File: src/rtl/id_defs_pkg.sv
// Shared decode constants for the id stage: opcodes, functs,
// ALU operation codes and immediate-extension selection.
package id_defs_pkg;

  localparam logic [5:0] OP_SPECIAL = 6'h00;
  localparam logic [5:0] OP_ADDI    = 6'h08;
  localparam logic [5:0] OP_ADDIU   = 6'h09;
  localparam logic [5:0] OP_SLTI    = 6'h0A;
  localparam logic [5:0] OP_SLTIU   = 6'h0B;
  localparam logic [5:0] OP_ANDI    = 6'h0C;
  localparam logic [5:0] OP_ORI     = 6'h0D;
  localparam logic [5:0] OP_XORI    = 6'h0E;
  localparam logic [5:0] OP_LUI     = 6'h0F;
  localparam logic [5:0] OP_PREF    = 6'h33;

  localparam logic [5:0] F_SLL  = 6'h00;
  localparam logic [5:0] F_SRL  = 6'h02;
  localparam logic [5:0] F_SRA  = 6'h03;
  localparam logic [5:0] F_SLLV = 6'h04;
  localparam logic [5:0] F_SRLV = 6'h06;
  localparam logic [5:0] F_SRAV = 6'h07;
  localparam logic [5:0] F_SYNC = 6'h0F;
  localparam logic [5:0] F_ADD  = 6'h20;
  localparam logic [5:0] F_ADDU = 6'h21;
  localparam logic [5:0] F_SUB  = 6'h22;
  localparam logic [5:0] F_SUBU = 6'h23;
  localparam logic [5:0] F_AND  = 6'h24;
  localparam logic [5:0] F_OR   = 6'h25;
  localparam logic [5:0] F_XOR  = 6'h26;
  localparam logic [5:0] F_NOR  = 6'h27;
  localparam logic [5:0] F_SLT  = 6'h2A;
  localparam logic [5:0] F_SLTU = 6'h2B;

  localparam logic [7:0] ALU_NOP  = 8'h00;
  localparam logic [7:0] ALU_SRL  = 8'h02;
  localparam logic [7:0] ALU_SRA  = 8'h03;
  localparam logic [7:0] ALU_ADD  = 8'h20;
  localparam logic [7:0] ALU_ADDU = 8'h21;
  localparam logic [7:0] ALU_AND  = 8'h24;
  localparam logic [7:0] ALU_OR   = 8'h25;
  localparam logic [7:0] ALU_XOR  = 8'h26;
  localparam logic [7:0] ALU_SLT  = 8'h2A;
  localparam logic [7:0] ALU_SLTU = 8'h2B;
  localparam logic [7:0] ALU_SLL  = 8'h7C;

  typedef enum logic [2:0] {
    IMM_NONE,
    IMM_ZERO,
    IMM_SIGN,
    IMM_LUI,
    IMM_SHAMT
  } imm_ext_e;

  function automatic logic [31:0] ext_imm(
    input imm_ext_e   e,
    input logic [31:0] inst
  );
    logic [31:0] r;
    r = 32'h0;
    case (e)
      IMM_ZERO:  r = {16'h0, inst[15:0]};
      IMM_SIGN:  r = {{16{inst[15]}}, inst[15:0]};
      IMM_LUI:   r = {inst[15:0], 16'h0};
      IMM_SHAMT: r = {27'h0, inst[10:6]};
      default:   r = 32'h0;
    endcase
    return r;
  endfunction

endpackage

File: src/rtl/id_decode.sv
// Combinational MIPS instruction decode: ALU op, read enables,
// destination, per-operand immediates and invalid flag.
module id_decode
  import id_defs_pkg::*;
(
  input  logic [31:0] inst,
  output logic [7:0]  aluop,
  output logic        re1,
  output logic        re2,
  output logic [4:0]  wd,
  output logic        wreg,
  output logic [31:0] imm1,
  output logic [31:0] imm2,
  output logic        inv
);

  logic [5:0] op;
  logic [5:0] funct;
  logic [4:0] rt;
  logic [4:0] rd;
  imm_ext_e   e1;
  imm_ext_e   e2;

  assign op    = inst[31:26];
  assign funct = inst[5:0];
  assign rt    = inst[20:16];
  assign rd    = inst[15:11];

  always_comb begin
    aluop = ALU_NOP;
    re1   = 1'b0;
    re2   = 1'b0;
    wd    = 5'd0;
    wreg  = 1'b0;
    inv   = 1'b0;
    e1    = IMM_NONE;
    e2    = IMM_NONE;
    unique case (op)
      OP_SPECIAL: begin
        unique case (funct)
          F_AND, F_OR, F_XOR, F_NOR,
          F_ADD, F_ADDU, F_SUB, F_SUBU,
          F_SLT, F_SLTU: begin
            aluop = {2'b00, funct};
            re1   = 1'b1;
            re2   = 1'b1;
            wd    = rd;
            wreg  = 1'b1;
          end
          F_SLLV, F_SRLV, F_SRAV: begin
            aluop = (funct == F_SLLV) ? ALU_SLL :
                    (funct == F_SRLV) ? ALU_SRL : ALU_SRA;
            re1   = 1'b1;
            re2   = 1'b1;
            wd    = rd;
            wreg  = 1'b1;
          end
          // constant shifts take shamt in place of rs
          F_SLL, F_SRL, F_SRA: begin
            aluop = (funct == F_SLL) ? ALU_SLL :
                    (funct == F_SRL) ? ALU_SRL : ALU_SRA;
            re2   = 1'b1;
            e1    = IMM_SHAMT;
            wd    = rd;
            wreg  = 1'b1;
          end
          F_SYNC: aluop = ALU_SLL;
          default: inv = 1'b1;
        endcase
      end
      OP_ANDI, OP_ORI, OP_XORI: begin
        aluop = (op == OP_ANDI) ? ALU_AND :
                (op == OP_ORI)  ? ALU_OR  : ALU_XOR;
        re1   = 1'b1;
        e2    = IMM_ZERO;
        wd    = rt;
        wreg  = 1'b1;
      end
      OP_ADDI, OP_ADDIU, OP_SLTI, OP_SLTIU: begin
        aluop = (op == OP_ADDI)  ? ALU_ADD  :
                (op == OP_ADDIU) ? ALU_ADDU :
                (op == OP_SLTI)  ? ALU_SLT  : ALU_SLTU;
        re1   = 1'b1;
        e2    = IMM_SIGN;
        wd    = rt;
        wreg  = 1'b1;
      end
      OP_LUI: begin
        aluop = ALU_OR;
        e2    = IMM_LUI;
        wd    = rt;
        wreg  = 1'b1;
      end
      OP_PREF: aluop = ALU_SLL;
      default: inv = 1'b1;
    endcase
  end

  assign imm1 = ext_imm(e1, inst);
  assign imm2 = ext_imm(e2, inst);

endmodule

File: src/rtl/id_pipe.sv
// Registered decode stage: operand bypass, load-use stall and
// valid/ready output register between IF/ID and EX.
module id_pipe
  import id_defs_pkg::*;
#(
  parameter int NUM_FWD = 2,
  parameter int ALUOP_W = 8,
  parameter int RADDR_W = 5
) (
  input  logic                   clk,
  input  logic                   rst,
  input  logic                   flush_i,
  input  logic                   valid_i,
  output logic                   ready_o,
  input  logic [31:0]            pc_i,
  input  logic [31:0]            inst_i,
  output logic [RADDR_W-1:0]     reg1_addr_o,
  output logic                   reg1_read_o,
  input  logic [31:0]            reg1_data_i,
  output logic [RADDR_W-1:0]     reg2_addr_o,
  output logic                   reg2_read_o,
  input  logic [31:0]            reg2_data_i,
  input  logic [NUM_FWD-1:0]     fwd_wreg_i,
  input  logic [NUM_FWD*RADDR_W-1:0] fwd_wd_i,
  input  logic [NUM_FWD*32-1:0]  fwd_wdata_i,
  input  logic [NUM_FWD-1:0]     fwd_pend_i,
  output logic                   valid_o,
  input  logic                   ready_i,
  output logic [31:0]            pc_o,
  output logic [ALUOP_W-1:0]     aluop_o,
  output logic [31:0]            reg1_o,
  output logic [31:0]            reg2_o,
  output logic [RADDR_W-1:0]     wd_o,
  output logic                   wreg_o,
  output logic                   inv_inst_o
);

  logic [7:0]  d_aluop;
  logic        d_re1;
  logic        d_re2;
  logic [4:0]  d_wd;
  logic        d_wreg;
  logic [31:0] d_imm1;
  logic [31:0] d_imm2;
  logic        d_inv;

  id_decode u_dec (
    .inst  (inst_i),
    .aluop (d_aluop),
    .re1   (d_re1),
    .re2   (d_re2),
    .wd    (d_wd),
    .wreg  (d_wreg),
    .imm1  (d_imm1),
    .imm2  (d_imm2),
    .inv   (d_inv)
  );

  assign reg1_addr_o = RADDR_W'(inst_i[25:21]);
  assign reg2_addr_o = RADDR_W'(inst_i[20:16]);
  assign reg1_read_o = d_re1;
  assign reg2_read_o = d_re2;

  // {pend, data}: lowest-index matching source wins; $0 never bypassed
  function automatic logic [32:0] resolve(
    input logic [RADDR_W-1:0]     addr,
    input logic [31:0]            rf
  );
    logic [32:0] r;
    r = {1'b0, rf};
    for (int k = NUM_FWD - 1; k >= 0; k--) begin
      if (fwd_wreg_i[k] &&
          fwd_wd_i[k*RADDR_W +: RADDR_W] == addr)
        r = {fwd_pend_i[k], fwd_wdata_i[k*32 +: 32]};
    end
    if (addr == '0)
      r = 33'h0;
    return r;
  endfunction

  logic [32:0] r1;
  logic [32:0] r2;
  logic [31:0] op1;
  logic [31:0] op2;
  logic        hazard;
  logic        adv;

  assign r1  = resolve(reg1_addr_o, reg1_data_i);
  assign r2  = resolve(reg2_addr_o, reg2_data_i);
  assign op1 = d_re1 ? r1[31:0] : d_imm1;
  assign op2 = d_re2 ? r2[31:0] : d_imm2;

  assign hazard  = valid_i && ((d_re1 && r1[32]) ||
                               (d_re2 && r2[32]));
  assign adv     = !valid_o || ready_i;
  assign ready_o = adv && !hazard && !flush_i;

  always_ff @(posedge clk or negedge rst) begin
    if (!rst) begin
      valid_o    <= 1'b0;
      pc_o       <= '0;
      aluop_o    <= '0;
      reg1_o     <= '0;
      reg2_o     <= '0;
      wd_o       <= '0;
      wreg_o     <= 1'b0;
      inv_inst_o <= 1'b0;
    end else if (flush_i) begin
      valid_o <= 1'b0;
    end else if (adv) begin
      if (hazard) begin
        valid_o <= 1'b0;
      end else if (valid_i) begin
        valid_o    <= 1'b1;
        pc_o       <= pc_i;
        aluop_o    <= ALUOP_W'(d_aluop);
        reg1_o     <= op1;
        reg2_o     <= op2;
        wd_o       <= RADDR_W'(d_wd);
        wreg_o     <= d_wreg;
        inv_inst_o <= d_inv;
      end else begin
        valid_o <= 1'b0;
      end
    end
  end

endmodule

File: config.mk
export PLATFORM = ihp-sg13g2
export DESIGN_NAME = id_pipe
export DESIGN_NICKNAME = d
export VERILOG_FILES = /design/src/rtl/id_defs_pkg.sv /design/src/rtl/id_decode.sv /design/src/rtl/id_pipe.sv
export SDC_FILE = /design/constraint.sdc
export NUM_CORES = 1
export LEC_CHECK = 0
export BUFFER_PORTS_ARGS = -buffer_cell sg13g2_buf_2
export CELL_PAD_IN_SITES_DETAIL_PLACEMENT = 1
export CELL_PAD_IN_SITES_GLOBAL_PLACEMENT = 2
export CORE_MARGIN = 22
export CORE_UTILIZATION = 31
export DETAILED_ROUTE_END_ITERATION = 6
export MAX_ROUTING_LAYER = Metal4
export PLACE_DENSITY_LB_ADDON = 0.2
export SLEW_MARGIN = 5
export SYNTH_ARGS = -nofsm -noshare
export SYNTH_HDL_FRONTEND = slang
export SYNTH_HIERARCHICAL = 1
export SYNTH_SLANG_ARGS = --single-unit
File: constraint.sdc
create_clock -name clk -period 1.96 [get_ports clk]
set_input_delay 0.098 -clock clk [delete_from_list [all_inputs] [get_ports clk]]
set_output_delay 0.098 -clock clk [all_outputs]
set_load 0.1 [all_outputs]
; ---- Yosys cells after proc, flatten, opt, wreduce, memory -nomap -nowiden
; Cells that the tools add are included.
[totals]
ff_bits = 112
in_bits = 211
out_inout_bits = 125
word_cells = 115
[classes]
n_eq_ne = 37
muxes = 37
n_bitwise = 2
n_reduce_logical = 31
[op_table]
columns = op, count
row1 = 32-bit one-hot mux with 4 select lines, 2
row2 = 33-bit 2-to-1 mux, 6
row3 = "6-bit == test, second input constant", 11
row4 = 32-bit 2-to-1 mux, 2
row5 = "6-bit by 4-bit == test with 1-bit output, second input constant", 9
row6 = 8-bit 2-to-1 mux, 5
row7 = 8-bit one-hot mux with 5 select lines, 1
row8 = 8-bit one-hot mux with 4 select lines, 1
row9 = 5-bit == test, 4
row10 = "6-bit by 3-bit == test with 1-bit output, second input constant", 3
row11 = 17-bit OR reduction, 1
row12 = 16-bit OR reduction, 1
row13 = 13-bit OR reduction, 1
row14 = "6-bit by 2-bit == test with 1-bit output, second input constant", 2
row15 = 6-bit logical NOT, 2
row16 = 1-bit 2-to-1 mux, 11
row17 = 5-bit logical NOT, 2
row18 = 5-bit one-hot mux with 2 select lines, 1
row19 = 10-bit OR reduction, 1
row20 = 1-bit logical AND, 9
row21 = 3-bit OR reduction, 3
row22 = 9-bit OR reduction, 1
row23 = 8-bit OR reduction, 1
row24 = 7-bit OR reduction, 1
row25 = other kinds (17), 26

; ---- Longest topological paths before layout
; Gate-level depths: netlist of the first run.
[logic_depth]
depth_word = 11
mapped_depth = 13
mapped_depth_nobuf = 10

; ---- Cells and area by module
; Netlist of the first run, hierarchy kept.
[by_module_without_submodules]
columns = mod, n_inst, cells_per_inst, area_per_inst_um2, seq_area_each_um2
row1 = id_pipe, 1, 621, 11685.9, 5486.7
row2 = id_decode, 1, 143, 1339.0, 0.0

; ---- Worst setup path after synthesis of the first run
; OpenSTA, ideal clock, no wires.
[synth_path]
path_type = input-to-output
from = input port inst_i[1]
to = output port ready_o
arrival_time_ns = 1.941
required_time_ns = 1.862
setup_slack_ns = -0.079
cell_stages = 11
n_path_buf = 1
path_cell_list = buf_2 -> nand2b_1 -> a21oi_1 -> a21o_1 -> a21o_1 -> inv_1 -> a21oi_1 -> o21ai_1 -> a21oi_1 -> o21ai_1 -> nor2b_1
[synth_via]
elab_chain_cells = 10
elab_cells_between_ends = 29
cone_classes = eq/ne (15) / mux (4) / reduce/logical (10)
[synth_rtl]
columns = element, line_no
row1 = start: declaration, id_pipe.sv:16  ; input logic [31:0] inst_i,
row2 = 6-bit == test or 6-bit by 3-bit == test with 1-bit output (tied branches), id_decode.sv:40  ; unique case (funct)
row3 = 13-bit OR reduction (no line) (*), n/a
row4 = 1-bit 2-to-1 mux (*), id_decode.sv:40
row5 = 1-bit one-hot mux with 2 select lines (*), id_decode.sv:38  ; unique case (op)
row6 = net reg1_read_o, id_pipe.sv:18  ; output logic reg1_read_o,
row7 = 1-bit logical AND (*), id_pipe.sv:93  ; assign hazard = valid_i && ((d_re1 && r1[32]) ||
row8 = 1-bit logical OR (*), id_pipe.sv:93
row9 = 1-bit logical AND (*), id_pipe.sv:93
row10 = 1-bit logical NOT (*), id_pipe.sv:96  ; assign ready_o = adv && !hazard && !flush_i;
row11 = 1-bit logical AND (*) (2 in a row), id_pipe.sv:96
row12 = end: declaration, id_pipe.sv:14  ; output logic ready_o,
; Mark *: on every way through the listed nets, which the timed path passes. The rest lies on a longest branch.

; ---- Final worst setup path of the first run
[layout_path]
from = input port inst_i[4]
to = register reg1_o[8]
[layout_via]
elab_chain_cells = 9
elab_cells_between_ends = 37
cone_classes = eq/ne (19) / mux (8) / bitwise (1) / reduce/logical (9)
[layout_rtl]
columns = element, line_no
row1 = "6-bit == test, or another cell as far along", id_decode.sv:40
row2 = 13-bit OR reduction (no line) or 16-bit OR reduction (tied branches), n/a
row3 = 1-bit 2-to-1 mux, id_decode.sv:40
row4 = 1-bit one-hot mux with 2 select lines or 1-bit 2-to-1 mux (tied branches), id_decode.sv:38
row5 = "1-bit logical AND, on equally long branches", "id_pipe.sv:93, id_pipe.sv:94"
row6 = 1-bit logical OR, id_pipe.sv:93
row7 = 1-bit logical AND, id_pipe.sv:93
row8 = 1-bit NOT (no line), n/a
row9 = 4-bit AND reduction (no line), n/a
row10 = end signal: assignment, id_pipe.sv:117  ; reg1_o <= op1;
row11 = end: declaration, id_pipe.sv:31  ; output logic [31:0] reg1_o,
; Several ways; a longest one is shown, not always the timed one.
; A chain may end at the register's enable or synchronous reset.

==> results of run 1 <==
[worst min path at each step]
stage | start | endpoint | slack (ns) | depth (start not counted)
after floorplan | flush_i | valid_o | 0.15 | 1
after global placement | flush_i | valid_o | 0.22 | 2
after detailed placement | flush_i | valid_o | 0.22 | 2
after CTS | fwd_wdata_i[31] | reg2_o[31] | 0.08 | 4
after global routing | fwd_wdata_i[31] | reg2_o[31] | 0.08 | 4
final | rst | reg1_o[17] | 0.09 | 1
[metal layers]
layer	global-route usage, %	wire, µm	part of all wire [%]	up-vias
Metal1	-	-	-	3541
Metal2	22.0	22900	51	3163
Metal3	15.9	21300	48	59
Metal4	0.0355	334	0.75	0
Metal5	-	0	0	-
[registers in the layout, indices dropped and copies added (netlist names)]
| register | cells |
|---|---|
| reg1_o | 32 |
| pc_o | 32 |
| reg2_o | 32 |
| wreg_o | 1 |
| valid_o | 1 |
| aluop_o | 8 |
| wd_o | 5 |
| inv_inst_o | 1 |
[kinds of logic after synthesis]
group	Yosys count	synth area share (%)
AO/OA/AOI/OAI	168	13.2
XOR/XNOR	20	2.23
buffers and inverters	196	11.0
flip-flops	112	42.1
multiplexers	175	24.4
other	1	0.0557
AND/OR/NAND/NOR	92	7.01
[per-stage QoR]
step | hold WS (ns) | power (mW) | utilization, %
CTS | 0.0819 | 7.49 | 42.4
finish | 0.0861 | 7.43 | 42.4
global route | 0.0805 | 7.67 | 42.4
detailed placement | 0.220 | 5.52 | 39.2
floorplan | 0.151 | 4.95 | -
global placement | 0.219 | 5.51 | 39.2
[repair_timing]
| item | 4_1_cts | 5_1_grt |
|---|---|---|
| setup endpoints to repair | 0 | 0 |
| resized for setup | 0 | 0 |
| hold buffers | 34 | 0 |
| endpoints found under the hold margin | 33 | 0 |
[power groups by stage]
stage               logic [mW]  registers (mW)  clock network [mW]
floorplan                0.475            4.48                   0
global placement          1.97            3.54                   0
finish                    2.02            3.52                1.90
global route              2.11            3.54                2.02
CTS                       2.03            3.52                1.95
detailed placement        1.98            3.54                   0
[Yosys cell counts (4+ instances only)]
cell type / number
mux2_1: 175
inv_1: 112
xnor2_1: 18
a21oi_1: 6
or3_1: 4
buf_2: 7
a21o_1: 19
nand2b_1: 5
a22oi_1: 65
nand2_1: 16
nand3_1: 10
nor3_1: 7
or2_1: 4
o21ai_1: 75
and2_1: 25
dfrbpq_1: 112
buf_8: 12
buf_1: 65
[layout make-up]
cell class                 instances  area (µm²)
tie                               28         203
clock buffer                      17         749
fill                            2921       24100
multi-input combinational        455        6110
timing repair buffer             480        4520
inverter                         112         610
sequential                       112        5490
==> results.cfg, run 1 <==
[clock_tree]
cts_tree = done
cts_sinks = 112
postCtsSetupBuffers = 0
cts_inserted_buffers = 17
clk_latency_ns = 0.30
htree_levels = 4
clockRootBuffer = buf_8
clock_path_buffers = 2
clk_pin_slew_ns = 0.03

[critical_path]
r2r-end = reg1_o[8]
path_cells = buf_2, nand2b_1, a21oi_1, a21o_1, a21o_1, inv_1, a21oi_1, o21ai_1, a21oi_1, nor4_2, buf_4, buf_1, mux2_1
r2r_slack_ns = 0.30
cp-endpoint = reg1_o[8]
path_buf_inv = 4
crit_top_cell = a21oi_1
end_kind = register
cp-startpoint = inst_i[4]
worstPathMaxFanout = 7
slowest_stage = nor4_2
cpLargestDelayFamily = buffers and inverters
reg2reg_depth = 6
slowest_delay_ns = 0.47
crit_type = input pin to register
cp.required_ns = 2.14
r2r-start = valid_o
critPathLaunchType = input pin
cp.depth = 13
critPathArrivalTime_ns = 1.97

[global_route]
gr-total-overflow = 0
grt_pass1_wl_um = 62400
first_global_vias = 7700
track_usage_pct = 12.9
grt_start_max_net_pins = 17
antenna_found_initial = 0

[synth]
yosys.cell_types.count = 34
synth-seq-area-share_pct = 42.1
synth_area_um2 = 13000
synth_top_area_share_pct = 42.1
yosys_warnings = 4
avgSynthCellArea_um2 = 17.1
synth_seq_cells = 112
synthCells = 764
synthTopCellsByArea = dfrbpq_1, mux2_1, a22oi_1, o21ai_1, inv_1
yosysTopAreaCell = dfrbpq_1
ys.flop_type = dfrbpq_1

[timing]
setup_ws_ns = 0.175
timing.final.max_slew_violations = 0
grt_setup_unrepaired = no
drv_fanout = 1
period_needed_ns = 1.79
tns_ns = 0
clock.fmax_mhz = 560
worst_pin_slew_ns = 0.581
finClkSkew_ns = 0.00289
hold_violations = 0
finalCritPeriodShare_pct = 91.1
setup_viol_count_final = 0
slew_headroom_pct = 76.8

[layout]
mostFrequentLayoutCells = buf_2, mux2_1, inv_1, dfrbpq_1, buf_1
drive_gt1_share_pct = 32.0
syn_to_final_growth_pct = 35.7
stdcell_count = 1204
layout_commonest_cell = buf_2
nets = 1417
final_area_um2 = 17700
antenna_cells = 0

[placed_design]
placed_cells = 1153
io_buffers = 335
gp_congestion = 0.739
dpl-instance-area_um2 = 16400
place_ws_ns = -0.165
hpwl_um = 37400

[detailed_routing]
drc = 0
wl_per_cell_um = 36.9
drt_iter0_drc = 229
vias = 6763
firstDrtPassIters = 4
wirelength_um = 44500
ant_nets = 0
vias_per_cell = 5.62

[die]
die_area_um2 = 62000
tap-cell-count = 0
die_h_um = 249
ios = 336
die_x_um = 249
row_count = 54
start_util_pct = 31.2
fp.coreArea_um2 = 41700

[pwr]
power.density_nw_per_um2 = 420
combinationalPowerShare_pct = 27.1
p_leak_nw = 1520
internal-power_mw = 5.23
switching_share_pct = 29.6
pwr-share-clk_pct = 25.6
p_sw_mw = 2.20
p_seq_share_pct = 47.3
ir_worst_vdd_mv = 12.6

[run_status]
outcome = finished, violations left
failed_checks = max-fanout violations

[min_path]
hold_class = input pin to asynchronous set/reset pin

[job]
max_cap_viol_count = 0
(Power assumes the default switching activity.)
==> run 2: changes to the inputs <==
--- a/config.mk
+++ b/config.mk
@@ -5,12 +5,12 @@
 export SDC_FILE = /design/constraint.sdc
 export NUM_CORES = 1
 export LEC_CHECK = 0
-export BUFFER_PORTS_ARGS = -buffer_cell sg13g2_buf_2
 export CELL_PAD_IN_SITES_DETAIL_PLACEMENT = 1
 export CELL_PAD_IN_SITES_GLOBAL_PLACEMENT = 2
 export CORE_MARGIN = 22
-export CORE_UTILIZATION = 31
+export CORE_UTILIZATION = 39
 export DETAILED_ROUTE_END_ITERATION = 6
+export DONT_BUFFER_PORTS = 1
 export MAX_ROUTING_LAYER = Metal4
 export PLACE_DENSITY_LB_ADDON = 0.2
 export SLEW_MARGIN = 5
==> results.cfg, run 2 (synthesized netlist as in run 1, its figures left out) <==
[placed_design]
gp_congestion = 0.785
io_buffers = 0
hpwl_um = 32300
dpl-instance-area_um2 = 13200

[pwr]
combinationalPowerShare_pct = 8.0
switching_share_pct = 28.9
p_leak_nw = 1190
p_seq_share_pct = 64.7
p_sw_mw = 2.03
power.density_nw_per_um2 = 483
ir_worst_vdd_mv = 12.2
internal-power_mw = 4.98
pwr-share-clk_pct = 27.4

[timing]
slew_headroom_pct = 79.8
finClkSkew_ns = 0.00595
period_needed_ns = 1.53
grt_setup_unrepaired = no
setup_viol_count_final = 0
hold_violations = 102
tns_ns = 0
drv_fanout = 1
timing.final.max_slew_violations = 0
clock.fmax_mhz = 654
worst_pin_slew_ns = 0.505
holdWs_ns = -0.0717
finalCritPeriodShare_pct = 78.0

[run_status]
outcome = finished, violations left
failed_checks = negative hold slack, max-fanout violations

[clock_tree]
clk_latency_ns = 0.30
cts_inserted_buffers = 17
clockRootBuffer = buf_8
cts_resized = 0
cts_tree = done
clock_path_buffers = 2
htree_levels = 4
cts_sinks = 112
clk_pin_slew_ns = 0.03

[die]
tap-cell-count = 0
start_util_pct = 39.4
die_area_um2 = 51400
die_h_um = 227
row_count = 48
fp.coreArea_um2 = 33100
ios = 336
die_x_um = 227

[detailed_routing]
ant_nets = 0
drc = 0
vias = 5702
vias_per_cell = 6.76
firstDrtPassIters = 4
wirelength_um = 39000
wl_per_cell_um = 46.2
drt_iter0_drc = 257

[layout]
mostFrequentLayoutCells = mux2_1, inv_1, dfrbpq_1
drive_gt1_share_pct = 5.81
layout_commonest_cell = mux2_1
syn_to_final_growth_pct = 11.4
fillers = 2172
multi_input_area_um2 = 6110
antenna_cells = 0
seq_area_um2 = 5490
top_regs = pc_o: 32 flops, reg1_o: 32 flops, reg2_o: 32 flops
nets = 1057
final_area_um2 = 14500

[job]
max_cap_viol_count = 0

[critical_path]
worstPathMaxFanout = 8
crit_type = input pin to register
cp.required_ns = 2.14
r2r_slack_ns = 0.55
end_kind = register
critPathArrivalTime_ns = 1.71
critPathLaunchType = input pin

[global_route]
track_usage_pct = 13.7
grt_pass1_wl_um = 54900
gr-total-overflow = 0
first_global_vias = 6329
antenna_found_initial = 0
grt_start_max_net_pins = 106

[min_path]
hold_class = input pin to asynchronous set/reset pin
run 2: cell types whose count changed in the layout (fill, tap and decap cells not counted), sizes merged:
cell	delta
buf	-362
dlygate4sd3	+2
run 2: routing by layer:
layer | routed length, µm | global-route usage, % | vias to the layer above
Metal5 | 0 | - | -
Metal4 | 420 | 0 | 0
Metal1 | - | - | 2814
Metal2 | 19900 | 23.6 | 2813
Metal3 | 18700 | 16.7 | 75
run 2: what timing repair did:
action	CTS	global route
hold buffers	35	1
setup buffers	0	0
endpoints found under the hold margin	41	2
run 2: worst paths after layout:
| check | start | endpoint | cells after the start |
|---|---|---|---|
| worst max-delay path | inst_i[30] | reg2_o[5] | 12 |
| worst min-delay path | rst | reg1_o[15] | 0 |
| worst max register to register | valid_o | reg2_o[5] | 7 |
| worst min register to register | aluop_o[7] | aluop_o[7] | 1 |
| max in group asynchronous | rst | reg2_o[19] | 1 |
| min in group clk | inst_i[20] | wd_o[4] | 3 |
run 2: area by class of cell:
cell class	instances	area share [%]
timing repair buffer	120	9.33
sequential	112	37.8
clock buffer	17	5.16
tie	28	1.40
inverter	112	4.20
multi-input combinational	455	42.1
run 2: critical path: stages:
cell,delay (ns)
or4_1,0.27
nor2_2,0.13
a21o_1,0.14
inv_1,0.05
a21oi_1,0.09
o21ai_1,0.07
a21oi_1,0.17
nor4_2,0.08
buf_2,0.12
buf_2,0.13
buf_1,0.19
mux2_1,0.17
run 2: power groups by stage:
stage	Combinational, mW	Clock (mW)	Sequential, mW
6_report	0.560	1.92	4.53
5_1_grt	0.613	2.04	4.56
3_5_place_dp	0.511	0	4.57
2_1_floorplan	0.475	0	4.48
4_1_cts	0.558	1.96	4.54
3_3_place_gp	0.493	0	4.57
run 2: through the flow:
step / util, % / worst slack (ns) / power [mW] / hold slack, ns / instances
2_1_floorplan: - / 0.0663 / 4.95 / 0.151 / 791
5_1_grt: 43.8 / 0.333 / 7.22 / 0.00486 / 844
3_5_place_dp: 39.8 / 0.142 / 5.08 / 0.155 / 791
4_1_cts: 43.8 / 0.472 / 7.06 / 0.000360 / 843
3_3_place_gp: 39.8 / 0.218 / 5.06 / 0.153 / 791
6_report: 43.8 / 0.431 / 7.01 / -0.0717 / 844
==> run 3: changes to the inputs <==
==> constraint.sdc (replaced) <==
create_clock -name clk -period 1.6 [get_ports clk]
set_input_delay 0.08 -clock clk [delete_from_list [all_inputs] [get_ports clk]]
set_output_delay 0.08 -clock clk [all_outputs]
set_load 0.1 [all_outputs]
==> results.cfg, run 3 (synthesized netlist as in run 1, its figures left out) <==
[timing]
finClkSkew_ns = 0.00265
slew_headroom_pct = 81.2
holdWs_ns = -0.0842
timing.final.max_slew_violations = 0
setup_viol_count_final = 0
period_needed_ns = 1.35
tns_ns = 0
hold_violations = 105
drv_fanout = 1
clock.fmax_mhz = 739
setup_ws_ns = 0.248
finalCritPeriodShare_pct = 84.5
worst_pin_slew_ns = 0.471
grt_setup_unrepaired = no

[layout]
drive_gt1_share_pct = 7.75
nets = 1194
antenna_cells = 0
utilization_pct = 48.1
syn_to_final_growth_pct = 22.2
final_area_um2 = 15900
fillers = 2213
layout_commonest_cell = mux2_1
mostFrequentLayoutCells = mux2_1, buf_1, dfrbpq_1
top_regs = pc_o: 32 flops, reg1_o: 32 flops, reg2_o: 32 flops
stdcell_count = 981

[global_route]
gr-total-overflow = 0
first_global_vias = 6926
track_usage_pct = 14.6
grt_pass1_wl_um = 59200
antenna_found_initial = 0
grt_start_max_net_pins = 109

[clock_tree]
cts_sinks = 112
cts_resized = 0
cts_tree = done
clockRootBuffer = buf_8
cts_inserted_buffers = 17
clk_pin_slew_ns = 0.03
htree_levels = 4
clock_path_buffers = 2
clk_latency_ns = 0.30

[pwr]
switching_share_pct = 28.8
p_leak_nw = 1100
ir_worst_vdd_mv = 8.45
pwr-share-clk_pct = 26.6
combinationalPowerShare_pct = 24.2
p_seq_share_pct = 49.2
power_mw = 8.76
p_sw_mw = 2.52
internal-power_mw = 6.23
power.density_nw_per_um2 = 550

[critical_path]
reg2reg_depth = 6
crit_type = input pin to register
critPathLaunchType = input pin
cpLargestDelayFamily = buffers and inverters
path_buf_inv = 4
cp.depth = 11
end_kind = register
slowest_stage = nor4_2
cp.required_ns = 1.78
slowest_delay_ns = 0.23
critPathArrivalTime_ns = 1.53
path_cells = nand2b_1, a21oi_2, buf_1, o21ai_1, inv_4, o21ai_1, a221oi_1, nor4_2, buf_8, buf_1, mux2_1
worstPathMaxFanout = 8

[die]
tap-cell-count = 0
fp.coreArea_um2 = 33100
die_h_um = 227
row_count = 48
start_util_pct = 39.4
ios = 336
die_x_um = 227
die_area_um2 = 51400

[run_status]
outcome = finished, violations left
failed_checks = negative hold slack, max-fanout violations

[min_path]
hold_class = input pin to asynchronous set/reset pin

[detailed_routing]
drc = 0
vias = 6261
firstDrtPassIters = 4
vias_per_cell = 6.38
wirelength_um = 41200
ant_nets = 0
drt_iter0_drc = 321
wl_per_cell_um = 42.0

[placed_design]
io_buffers = 0
dpl-instance-area_um2 = 14300
placed_cells = 911
place_ws_ns = -0.0733
hpwl_um = 33100
gp_congestion = 0.764

[job]
max_cap_viol_count = 0
## run 3: changes by cell type in the layout (fill, tap and decap cells not counted), sizes merged
cell / before / now
buf: 101 / 221
dlygate4sd3: 36 / 53
## run 3: metal layers
metal	part of all wire, %	up-vias	track usage (%)	routed length [µm]
Metal1	-	3087	-	-
Metal2	51	3067	25.4	21000
Metal3	47	107	17.2	19300
Metal4	2.2	0	0.386	925
Metal5	0	-	-	0
## run 3: final cells by class
type / instances / area [µm²] / area share, %
Tie cell: 28 / 203 / 1.28
Clock buffer: 17 / 749 / 4.71
Sequential cell: 112 / 5490 / 34.5
Multi-Input combinational cell: 455 / 6140 / 38.6
Timing Repair Buffer: 257 / 2720 / 17.1
Inverter: 112 / 621 / 3.90
## run 3: what timing repair did
item	in CTS	in global routing
hold endpoints to repair	58	2
hold buffers	51	2
setup buffers	0	0
## run 3: worst paths after layout
path	end	slack (ns)	from
max	pc_o[3]	0.25	inst_i[2]
min	reg2_o[13]	-0.08	rst
max reg2reg	pc_o[3]	0.29	valid_o
min reg2reg	reg1_o[3]	0.32	reg1_o[3]
max in group asynchronous	reg2_o[19]	1.19	rst
min in group clk	reg1_o[27]	0.01	fwd_wdata_i[27]
## run 3: worst reg2reg max path, delay by kind of cell (launching register included)
kind / cells / stage delay, ns
simple gates: 3 / 0.45
mux: 1 / 0.22
buf+inv: 2 / 0.34
flops: 1 / 0.18
## run 3: power by group through the flow
stage	Sequential [mW]	Combinational (mW)	Clock, mW
5_1_grt	4.34	2.21	2.46
6_report	4.31	2.12	2.32
3_5_place_dp	4.33	2.03	0
4_1_cts	4.30	2.12	2.36
3_3_place_gp	4.33	2.01	0
2_1_floorplan	5.49	0.614	0
